==> config.mk <==
export PLATFORM = asap7
export DESIGN_NAME = lenet_layer_sched
export DESIGN_NICKNAME = d
export VERILOG_FILES = /design/src/rtl/lenet_layer_sched_pkg.sv /design/src/rtl/lenet_sched_wdt.sv /design/src/rtl/lenet_layer_sched.sv
export SDC_FILE = /design/constraint.sdc
export NUM_CORES = 1
export LEC_CHECK = 0
export BUFFER_PORTS_ARGS = -buffer_cell BUFx2_ASAP7_75t_R
export CAP_MARGIN = 0
export CORE_ASPECT_RATIO = 1.5
export CORE_MARGIN = 2
export CORE_UTILIZATION = 42
export CORNER = BC
export CTS_CLUSTER_DIAMETER = 25
export DETAILED_ROUTE_END_ITERATION = 12
export PLACE_DENSITY = 0.7
export SLEW_MARGIN = 20
export SYNTH_ARGS = -nofsm -noshare
export SYNTH_HDL_FRONTEND = slang
export SYNTH_SLANG_ARGS = --single-unit
export TNS_END_PERCENT = 100
==> constraint.sdc <==
# times in ps, capacitances in fF
create_clock -name clk -period 690 [get_ports clk]
set_input_delay 103.5 -clock clk [delete_from_list [all_inputs] [get_ports clk]]
set_output_delay 103.5 -clock clk [all_outputs]
set_load 5 [all_outputs]
==> src/rtl/lenet_layer_sched_pkg.sv <==
// lenet_layer_sched_pkg: shared scheduler state encoding, layer indices and default channel table.
package lenet_layer_sched_pkg;
    typedef enum logic [2:0] {
        S_IDLE  = 3'd0,
        S_SEL   = 3'd1,
        S_ISSUE = 3'd2,
        S_WAIT  = 3'd3,
        S_DONE  = 3'd4,
        S_ERR   = 3'd5
    } state_t;

    localparam int L_CONV1 = 0;
    localparam int L_POOL1 = 1;
    localparam int L_CONV2 = 2;
    localparam int L_POOL2 = 3;
    localparam int L_FC    = 4;

    // Field i (LSB first) is the number of output-channel passes of layer i.
    localparam logic [24:0] LAYER_CH_DEF = {5'd1, 5'd16, 5'd16, 5'd6, 5'd6};
endpackage

==> src/rtl/lenet_sched_wdt.sv <==
// lenet_sched_wdt: wait-state watchdog; expire is a registered copy of cnt >= TIMEOUT-1.
module lenet_sched_wdt #(
    parameter int TO_W    = 16,
    parameter int TIMEOUT = 50000
) (
    input  logic clk,
    input  logic rst_n,
    input  logic clr,
    input  logic en,
    output logic expire
);
    logic [TO_W-1:0] cnt, cnt_nxt;

    assign cnt_nxt = clr ? '0 : en ? cnt + 1'b1 : cnt;

    always_ff @(posedge clk or negedge rst_n) begin
        if (!rst_n) begin
            cnt    <= '0;
            expire <= 1'b0;
        end else begin
            cnt    <= cnt_nxt;
            expire <= !clr && en && (cnt_nxt >= TO_W'(TIMEOUT - 1));
        end
    end
endmodule

==> src/rtl/lenet_layer_sched.sv <==
// lenet_layer_sched: sequences conv1..fc one output channel at a time, with a stuck-layer watchdog.
module lenet_layer_sched
    import lenet_layer_sched_pkg::*;
#(
    parameter int                      N_LAYER  = 5,
    parameter int                      LI_W     = 3,
    parameter int                      CH_W     = 5,
    parameter logic [N_LAYER*CH_W-1:0] LAYER_CH = LAYER_CH_DEF,
    parameter int                      TO_W     = 16,
    parameter int                      TIMEOUT  = 50000
) (
    input  logic               clk,
    input  logic               rst_n,
    input  logic               net_start,
    input  logic               abort,
    input  logic [N_LAYER-1:0] layer_done,
    output logic [N_LAYER-1:0] layer_start,
    output logic [LI_W-1:0]    layer_idx,
    output logic [CH_W-1:0]    chan_idx,
    output logic               busy,
    output logic               net_done,
    output logic               err
);
    state_t             state;
    logic [CH_W-1:0]    ch_tab [N_LAYER];
    logic [CH_W-1:0]    n_ch;
    logic [N_LAYER-1:0] one_hot;
    logic               last_layer, last_ch, done_hit, wdt_en, wdt_clr, expire;

    for (genvar i = 0; i < N_LAYER; i++) begin : g_ch
        assign ch_tab[i] = LAYER_CH[i*CH_W +: CH_W];
    end

    assign n_ch       = ch_tab[layer_idx];
    assign one_hot    = N_LAYER'(1) << layer_idx;
    assign last_layer = layer_idx == LI_W'(N_LAYER - 1);
    assign last_ch    = chan_idx == n_ch - 1'b1;
    assign done_hit   = state == S_WAIT && layer_done[layer_idx];
    // Counter reads 0 in the ISSUE cycle and counts ISSUE plus every WAIT cycle after it.
    assign wdt_en     = state == S_ISSUE || state == S_WAIT;
    assign wdt_clr    = !wdt_en || done_hit;

    lenet_sched_wdt #(.TO_W(TO_W), .TIMEOUT(TIMEOUT)) u_wdt (
        .clk    (clk),
        .rst_n  (rst_n),
        .clr    (wdt_clr),
        .en     (wdt_en),
        .expire (expire)
    );

    always_ff @(posedge clk or negedge rst_n) begin
        if (!rst_n) begin
            state       <= S_IDLE;
            layer_idx   <= '0;
            chan_idx    <= '0;
            layer_start <= '0;
            busy        <= 1'b0;
            net_done    <= 1'b0;
            err         <= 1'b0;
        end else begin
            layer_start <= '0;
            net_done    <= 1'b0;
            if (abort) begin
                state     <= S_IDLE;
                layer_idx <= '0;
                chan_idx  <= '0;
                busy      <= 1'b0;
                err       <= 1'b0;
            end else begin
                case (state)
                    S_IDLE: if (net_start) begin
                        state     <= S_SEL;
                        busy      <= 1'b1;
                        layer_idx <= '0;
                        chan_idx  <= '0;
                    end
                    S_SEL: if (n_ch == '0) begin
                        if (last_layer) begin
                            state    <= S_DONE;
                            net_done <= 1'b1;
                        end else begin
                            layer_idx <= layer_idx + 1'b1;
                        end
                    end else begin
                        state       <= S_ISSUE;
                        layer_start <= one_hot;
                    end
                    S_ISSUE: state <= S_WAIT;
                    S_WAIT: if (done_hit) begin
                        if (!last_ch) begin
                            chan_idx    <= chan_idx + 1'b1;
                            state       <= S_ISSUE;
                            layer_start <= one_hot;
                        end else begin
                            chan_idx <= '0;
                            if (last_layer) begin
                                state    <= S_DONE;
                                net_done <= 1'b1;
                            end else begin
                                layer_idx <= layer_idx + 1'b1;
                                state     <= S_SEL;
                            end
                        end
                    end else if (expire) begin
                        state <= S_ERR;
                        err   <= 1'b1;
                    end
                    S_DONE: begin
                        state     <= S_IDLE;
                        busy      <= 1'b0;
                        layer_idx <= '0;
                        chan_idx  <= '0;
                    end
                    default: state <= S_ERR;
                endcase
            end
        end
    end
endmodule

# ---- Yosys cells after proc, flatten, opt, wreduce, memory -nomap -nowiden
# Memories as Yosys holds them, arrays and structs flattened.
# Cells that the tools add are included.
dict set report classes {
  add_sub_neg 4
  order_cmp 3
  n_eq_ne 13
  n_shift 1
  mux 45
  bitwise_logic 1
  n_reduce_logical 19
}
# operator count
set ops {}
lappend ops {{2-to-1 mux 5 bit} 10}
lappend ops {{2-to-1 mux 3 bit} 14}
lappend ops {{2-to-1 mux 16 bit} 2}
lappend ops {{adder 16 x 1 -> 16 bit (second input constant)} 1}
lappend ops {{greater-or-equal comparator 16 bit (second input constant)} 1}
lappend ops {{case mux 3 bit (5 select lines)} 1}
lappend ops {{case mux 5 bit (3 select lines)} 1}
lappend ops {{2-to-1 mux 1 bit} 12}
lappend ops {{inequality test 3 bit (second input constant)} 4}
lappend ops {{case mux 3 bit (4 select lines)} 1}
lappend ops {{case mux 5 bit (2 select lines)} 1}
lappend ops {{AND reduction 3 bit} 3}
lappend ops {{equality test 3 x 2 -> 1 bit (second input constant)} 2}
lappend ops {{equality test 3 bit (second input constant)} 2}
lappend ops {{adder 5 x 1 -> 5 bit (second input constant)} 1}
lappend ops {{equality test 5 bit} 1}
lappend ops {{zero test 5 bit} 1}
lappend ops {{AND reduction 5 bit} 1}
lappend ops {{nonzero test 5 bit} 1}
lappend ops {{left shift 1 x 3 -> 5 bit (first input constant)} 1}
lappend ops {{subtractor 5 x 1 -> 5 bit (second input constant)} 1}
lappend ops {{greater-or-equal comparator 4 bit (second input constant)} 1}
lappend ops {{less-than comparator 3 x 4 -> 1 bit (second input constant)} 1}
lappend ops {{inequality test 4 x 3 -> 1 bit (second input constant)} 1}
lappend ops {{other kinds (15)} 21}
dict set report word_totals {
  regBits 36
  mem_bits_ro 40
  inputBits 9
  output_inout_bits 16
  word_cells 96
  memories 1
}
# memory depth word_bits rd rd_clocked_by_memory_dff write_ports line
set mem_list {}
lappend mem_list {{(no name shown)} 8 5 1 0 0 lenet_layer_sched.sv:34} ;# assign n_ch = ch_tab[layer_idx];

# ---- Depth between registers and ports, before layout
# Gate-level depths: netlist of run 1.
dict set report logic_depth {
  depth_word 10
  ltp_mapped 8
  depth_no_buf 6
}

# ---- Cells and area by module
# A second synthesis of run 1 with hierarchy kept.
dict set report unflattened {
  cells_unflattened 220
  hier_area_um2 30.997
}
# mod n_inst cells_each area_each_um2 seq_area_each_um2
set by_module_without_submodules {}
lappend by_module_without_submodules {lenet_layer_sched 1 136 17.598 7.203}
lappend by_module_without_submodules {lenet_sched_wdt 1 84 13.399 6.444}

# ---- Worst setup path before layout of run 1
# No wires, ideal clock.
dict set report synth_timing {
  kind {input to register}
  startpoint {input layer_done[0]}
  endpoint {register u_wdt.cnt[11]}
  setup_time_ps 14.9
  arrival_ps 244.7
  t_required_ps 675.1
  path_slack_ps 430.5
  path_stages 7
  path_cell_list {AND2x2 -> AO21x1 -> AO221x1 -> AOI21x1 -> BUFx2 -> BUFx2 -> AND3x1}
}
dict set report synth_between {
  elab_chain_len 5
}
# item line
set synth_rtl {}
lappend synth_rtl {{start, declared} lenet_layer_sched.sv:16} ;# input logic [N_LAYER-1:0] layer_done,
lappend synth_rtl {{binary-select mux 1 bit (select 3 bit)} lenet_layer_sched.sv:38} ;# assign done_hit = state == S_WAIT && layer_done[layer_idx];
lappend synth_rtl {{2-to-1 mux 1 bit (not written as such)} lenet_layer_sched.sv:38}
lappend synth_rtl {{logical AND 1 bit} lenet_layer_sched.sv:38}
lappend synth_rtl {{logical OR 1 bit} lenet_layer_sched.sv:41} ;# assign wdt_clr = !wdt_en || done_hit;
lappend synth_rtl {{2-to-1 mux 16 bit} lenet_sched_wdt.sv:14} ;# assign cnt_nxt = clr ? '0 : en ? cnt + 1'b1 : cnt;
lappend synth_rtl {{via u_wdt.cnt_nxt[11]} lenet_sched_wdt.sv:12} ;# logic [TO_W-1:0] cnt, cnt_nxt;
lappend synth_rtl {{end signal, assigned} lenet_sched_wdt.sv:21} ;# cnt <= cnt_nxt;
lappend synth_rtl {{end, declared} lenet_sched_wdt.sv:12}
# The timed path passes the listed nets, and every way through them passes these cells. The select of a mux whose other input is x is not followed.
# A chain may end at the register's enable or synchronous reset.

# ---- Worst setup path after layout of run 1
dict set report layout_timing {
  startpoint {register u_wdt.cnt[0]}
  endpoint {register u_wdt.expire}
}
dict set report layout_between {
  elab_chain_len 5
}
# item line
set layout_rtl {}
lappend layout_rtl {{adder 16 x 1 -> 16 bit} lenet_sched_wdt.sv:14}
lappend layout_rtl {{2-to-1 mux 16 bit (*) (2 in a row)} lenet_sched_wdt.sv:14}
lappend layout_rtl {{greater-or-equal comparator 16 bit (*)} lenet_sched_wdt.sv:22} ;# expire <= !clr && en && (cnt_nxt >= TO_W'(TIMEOUT - 1));
lappend layout_rtl {{logical AND 1 bit (*)} lenet_sched_wdt.sv:22}
lappend layout_rtl {{end signal, assigned} lenet_sched_wdt.sv:22}
lappend layout_rtl {{end, declared} lenet_sched_wdt.sv:10} ;# output logic expire
# Every way passes the cells marked *; elsewhere a longest branch is shown, timed or not.

==> results of run 1 <==
==> per-stage QoR <==
stage	hold WS [ps]	cell area, µm²
3_3_place_gp	43.76	35.17
5_1_grt	46.03	36.17
4_1_cts	44.38	36.17
2_1_floorplan	40.92	32.18
3_5_place_dp	43.92	35.17
6_report	44.43	36.17
==> how the worst max path moves through the flow <==
stage	slack (ps)	to	start
after CTS	412	u_wdt.expire	u_wdt.cnt[0]
after global placement	394	u_wdt.expire	layer_done[0]
final	411	u_wdt.expire	u_wdt.cnt[0]
after global routing	405	u_wdt.expire	u_wdt.cnt[0]
after floorplan	430	u_wdt.cnt[11]	layer_done[0]
after detailed placement	393	u_wdt.expire	layer_done[0]
==> cell usage in the layout, fill, tap and decap left out, types with 5 or more instances in the layout <==
cell type,count
DFFASRHQNx1,36
XOR2x2,5
NAND2x1,15
AND3x1,23
BUFx2,29
AO21x1,6
INVx1,31
OAI21x1,5
OR2x2,5
OR4x1,6
NOR2x1,7
TIEHIx1,36
AND2x2,15
OAI22x1,7
OR3x1,15
OA211x2,12
==> metal layers <==
| layer | up-vias | wire length (µm) | track usage [%] | part of all wire (%) |
|---|---|---|---|---|
| M1 | 838 | - | - | - |
| M5 | 0 | 16 | 1.321 | 2.9 |
| M2 | 1249 | 199 | 8.244 | 36 |
| M3 | 67 | 323 | 10.01 | 58 |
| M6 | 0 | 0 | 0 | 0 |
| M7 | - | 0 | 0 | 0 |
| M4 | 16 | 22 | 1.199 | 3.9 |
==> critical path: cells and delay by family, from the launching register on <==
kind	cells	cell delay [ps]
and+or+nand+nor	4	153
DFF	1	62
xor gates and xnor gates	1	30
AOI/OAI and AO/OA	1	18
==> state kept, by name, summed over array words and instances, names as in the netlist, 3 cells and up <==
signal and cells:
state 3, u_wdt.cnt 16, chan_idx 5, layer_start 5, layer_idx 3
==> kinds of logic (layout without fill, tap and decap cells) <==
| kind of cell | after synthesis | count (layout) | share of synthesized area, % |
|---|---|---|---|
| buf+inv | 44 | 63 | 7.612 |
| xor+xnor | 5 | 5 | 2.617 |
| other cells | 1 | 36 | 0.1427 |
| simple gates | 96 | 96 | 28.73 |
| flops | 36 | 36 | 44.53 |
| compound gates | 42 | 42 | 16.37 |
==> power by group through the flow <==
stage               sequential, mW  clock (mW)  combinational (mW)
floorplan                   0.0574           0              0.0687
global placement            0.0649           0              0.0687
detailed placement          0.0649           0              0.0689
CTS                         0.0633      0.0626              0.0691
global route                0.0638      0.0654              0.0721
finish                      0.0634      0.0624              0.0692
==> final cells by class <==
| class | count | area, µm² | share of cell area (%) |
|---|---|---|---|
| multi-input cells | 143 | 14.62 | 40.43 |
| flip-flops and latches | 36 | 13.65 | 37.73 |
| well taps | 76 | 2.216 | 6.127 |
| repair buffers | 24 | 1.750 | 4.837 |
| tie cells | 36 | 1.575 | 4.353 |
| inverters | 31 | 1.356 | 3.748 |
| clock buffers | 8 | 1.006 | 2.781 |
==> out/results.ini, run 1 <==
[run_status]
status=finished, final reports clean

[routing]
drt_iter0_markers=101
firstDrtPassIters=4
routedWlPerCell_um=1.582
drtAntennaViolNets=0
via_per_inst=6.130
vias=2170
drc=0
drt-total-wl_um=560

[die]
initial_core_util_pct=43.22
std_cell_rows=38
io_pins=25
coreArea_um2=70.92
fp.dieH_um=14.46
dieArea_um2=158.7
die_x_um=10.97

[setup_path]
endpoint_kind=flop
worstPathArrival_ps=303
r2r_cells=6
r2r_start=u_wdt.cnt[0]
critical_path.max_stage_delay_ps=62
crit_chain=OR5x1 > OR4x1 > OR4x1 > XOR2x2 > AND4x1 > AO32x1
slowest_stage=DFFASRHQNx1
critPathKind=flop to flop
startpoint_type=flop
cp.required_ps=714
cp_max_fo=9
r2r_slack_ps=411
crit_top_cell=OR4x1
rr_endpoint=u_wdt.expire

[power_and_ir_drop]
finalPower_mw=0.1950
switching_share_pct=39.54
p_per_area_nw_per_um2=5389
p_clk_share_pct=32.0
intPower_mw=0.1178
leakage_nw=16.10
power.switching_mw=0.07709
ir_drop_mv=1.149
seqPwrFrac_pct=32.5
combPwrFrac_pct=35.5

[timing]
timing.final.ws_setup_ps=411.0
setup_viol=0
min_period_ps=279.0
setup_tns_ps=0
hold_viol=0
min_period_over_period_pct=40.44
fmaxAchievable_mhz=3584
rsz0062_at_grt=false
slew_viol_final=0
worst_pin_slew_ps=123.1
max-slew-margin-rel_pct=61.55
clock_skew_ps=4.165

[synthesis]
synth_area_per_cell_um2=0.1368
synth_top_area_cell=DFFASRHQNx1
ys_ff_latch=36
synth_common_cells=DFFASRHQNx1, INVx1, AND3x1
synth_most_common_cell=DFFASRHQNx1
netlist_top_cells_area=DFFASRHQNx1, AND3x1, OA211x2, INVx1, AND2x2
synthCells=224
ys_async_sr_fraction_pct=100.0
synth_area_um2=30.65
ys_warn_count=1
synth_top_area_share_pct=44.53
dominantRegCellSynth=DFFASRHQNx1
ys_seq_area_share_pct=44.53
yosysUniqueCellTypes=28

[layout]
instances_no_fill=354
fillers=385
drive_gt1_share_pct=26.26
areaGrowthSynthToFinish_pct=18.03
final_util_pct=51.01
final_nets=286
antenna_cells=0

[place]
place_inst=346
dpl.hpwl_um=428.4
dpl_worst_slack_ps=393.2
gp_congestion=0.5259
placement.io_buffers=24

[clock_network]
clk_latency_ps=39
htree_levels=2
ctsRootBufferMaster=BUFx2
clock_path_buffers=2
cts_buffers=5
cts_num_sinks=36
cts_hold_buf=0
path_clk_slew_ps=25
cts_setup_buffers=0
cts_tree=built
cts_resized=0

[hold_path]
min_path_type=flop to flop
hp-start=chan_idx[4]
holdPathEnd=chan_idx[4]
min_path_cells=1

[grt]
grt.overflow.total=0
grt_pass1_vias=1997
grt_pass1_wl_um=933
grt_usage_pct=4.332
grt_max_degree=37

[run]
cap_violations=0

Power figures use the tool's default switching activity.
==> run 2: changes to the inputs <==
- clock period: 690 -> 275 ps (I/O delays scaled with it)
==> out/results.ini, run 2 (synthesis results as in run 1) <==
[power_and_ir_drop]
ir_drop_mv=3.274  ; +180%
p_per_area_nw_per_um2=12540  ; +130%
leakage_nw=16.81  ; +4.4%

[routing]
firstDrtPassIters=4  ; unchanged
via_per_inst=6.114  ; -0.27%
drt_iter0_markers=86  ; -15%
vias=2207  ; +1.7%
drt-total-wl_um=576  ; +2.9%
drc=0  ; unchanged
drtAntennaViolNets=0  ; unchanged
routedWlPerCell_um=1.596  ; +0.86%

[die]
initial_core_util_pct=43.22  ; unchanged
std_cell_rows=38  ; unchanged
fp.dieH_um=14.46  ; unchanged
dieArea_um2=158.7  ; unchanged
die_x_um=10.97  ; unchanged
io_pins=25  ; unchanged
coreArea_um2=70.92  ; unchanged

[timing]
rsz0062_at_grt=false
max-slew-margin-rel_pct=62.92  ; +1.4 points
fmaxAchievable_mhz=4045  ; +13%
clock_skew_ps=4.063  ; -0.1021 ps
setup_tns_ps=0  ; unchanged
worst_pin_slew_ps=118.7  ; -4.394 ps
fin_worst_hold_slack_ps=20.94  ; -23.49 ps
min_period_over_period_pct=89.89  ; +49 points
min_period_ps=247.2  ; -31.84 ps
hold_viol=0  ; unchanged
setup_viol=0  ; unchanged
slew_viol_final=0  ; unchanged

[place]
gp_congestion=0.5395  ; +2.6%
placement.io_buffers=24  ; unchanged
dpl.hpwl_um=451.5  ; +5.4%

[clock_network]
cts_setup_buffers=0  ; unchanged
cts_resized=0  ; unchanged
cts_num_sinks=36  ; unchanged
cts_hold_buf=0  ; unchanged
clock_path_buffers=2  ; unchanged
clk_latency_ps=39  ; about the same
ctsRootBufferMaster=BUFx2
htree_levels=2  ; unchanged
cts_tree=built
path_clk_slew_ps=25  ; about the same
cts_buffers=5  ; unchanged

[layout]
largest_reg_flops=16  ; unchanged
final_nets=294  ; +2.8%
final_cell_mix=DFFASRHQNx1, TIEHIx1, INVx1, BUFx2, AND3x1
regMostFlops=u_wdt.cnt
drive_gt1_share_pct=28.07  ; +1.8 points
antenna_cells=0  ; unchanged
reg_top3=u_wdt.cnt (16), chan_idx (5), layer_start (5)
areaGrowthSynthToFinish_pct=19.22

[grt]
grt_pass1_vias=2057  ; +3.0%
use_m2_pct=8.949  ; +0.70 points
busiest_layer=M3
gr-usage-m4_pct=1.274  ; +0.075 points
grt_max_degree=37  ; unchanged
grt.overflow.total=0  ; unchanged
grt_usage_pct=4.559  ; +0.23 points
use_m3_pct=10.18  ; +0.17 points
grt_pass1_wl_um=971  ; +4.1%

[run_status]
status=finished, final reports clean

[hold_path]
min_path_type=primary input to asynchronous set/reset pin

[run]
cap_violations=0  ; unchanged

[setup_path]
endpoint_kind=flop
cp_max_fo=5  ; -4
cp.required_ps=303  ; -412 ps
startpoint_type=flop
critPathKind=flop to flop
worstPathArrival_ps=275  ; -28 ps

[run 2: layout make-up]
cell class              count  area (µm²)
clock buffers               7      0.6707
flip-flops and latches     36       13.65
repair buffers             32       2.449
well taps                  76       2.216
inverters                  31       1.356
fillers                   368       34.38
tie cells                  36       1.575
multi-input cells         143       14.62
[run 2: stage by stage]
stage          cells  cell area (µm²)  power [mW]  setup WS [ps]  utilization (%)
6_report         361            36.54      0.4582          27.80            51.52
5_1_grt          361            36.54      0.4773          21.37            51.52
4_1_cts          361            36.54      0.4611          29.06            51.52
3_5_place_dp     354            35.87      0.3452          31.63            50.58
3_3_place_gp     354            35.87      0.3449          34.65            50.58
2_1_floorplan    259            32.18      0.3164          18.12                -
[run 2: worst max-delay path, cell delays in order, from the launching register on]
cell and delay [ps]:
DFFASRHQNx1 57, OR5x1 39, OR4x1 35, OR4x1 36, XOR2x2 30, AND4x1 21, AO32x1 18
[run 2: layer usage]
| layer | vias to the layer above | wire length (µm) | part of all wire [%] |
|---|---|---|---|
| M7 | - | 0 | 0 |
| M6 | 0 | 0 | 0 |
| M5 | 0 | 18 | 3.1 |
| M4 | 15 | 35 | 6.1 |
| M3 | 113 | 321 | 56 |
| M2 | 1226 | 201 | 35 |
| M1 | 853 | - | - |
[run 2: worst paths after layout]
check                              from           end  slack, ps  cells after the start
setup reg to reg           u_wdt.cnt[2]  u_wdt.expire         28                      6
hold reg to reg             chan_idx[4]   chan_idx[4]         44                      1
min in group clk                  abort      state[2]         30                      3
setup / recovery           u_wdt.cnt[2]  u_wdt.expire         28                      6
hold / removal                    rst_n   chan_idx[2]         21                      1
max in group asynchronous         rst_n  u_wdt.cnt[8]        230                      1
[run 2: where the power goes]
| part | switching (mW) | internal, mW | total (mW) |
|---|---|---|---|
| Clock | 0.0639 | 0.0536 | 0.117 |
| Combinational | 0.110 | 0.0803 | 0.191 |
| Sequential | 0.0170 | 0.133 | 0.150 |
| Total | 0.191 | 0.267 | 0.458 |
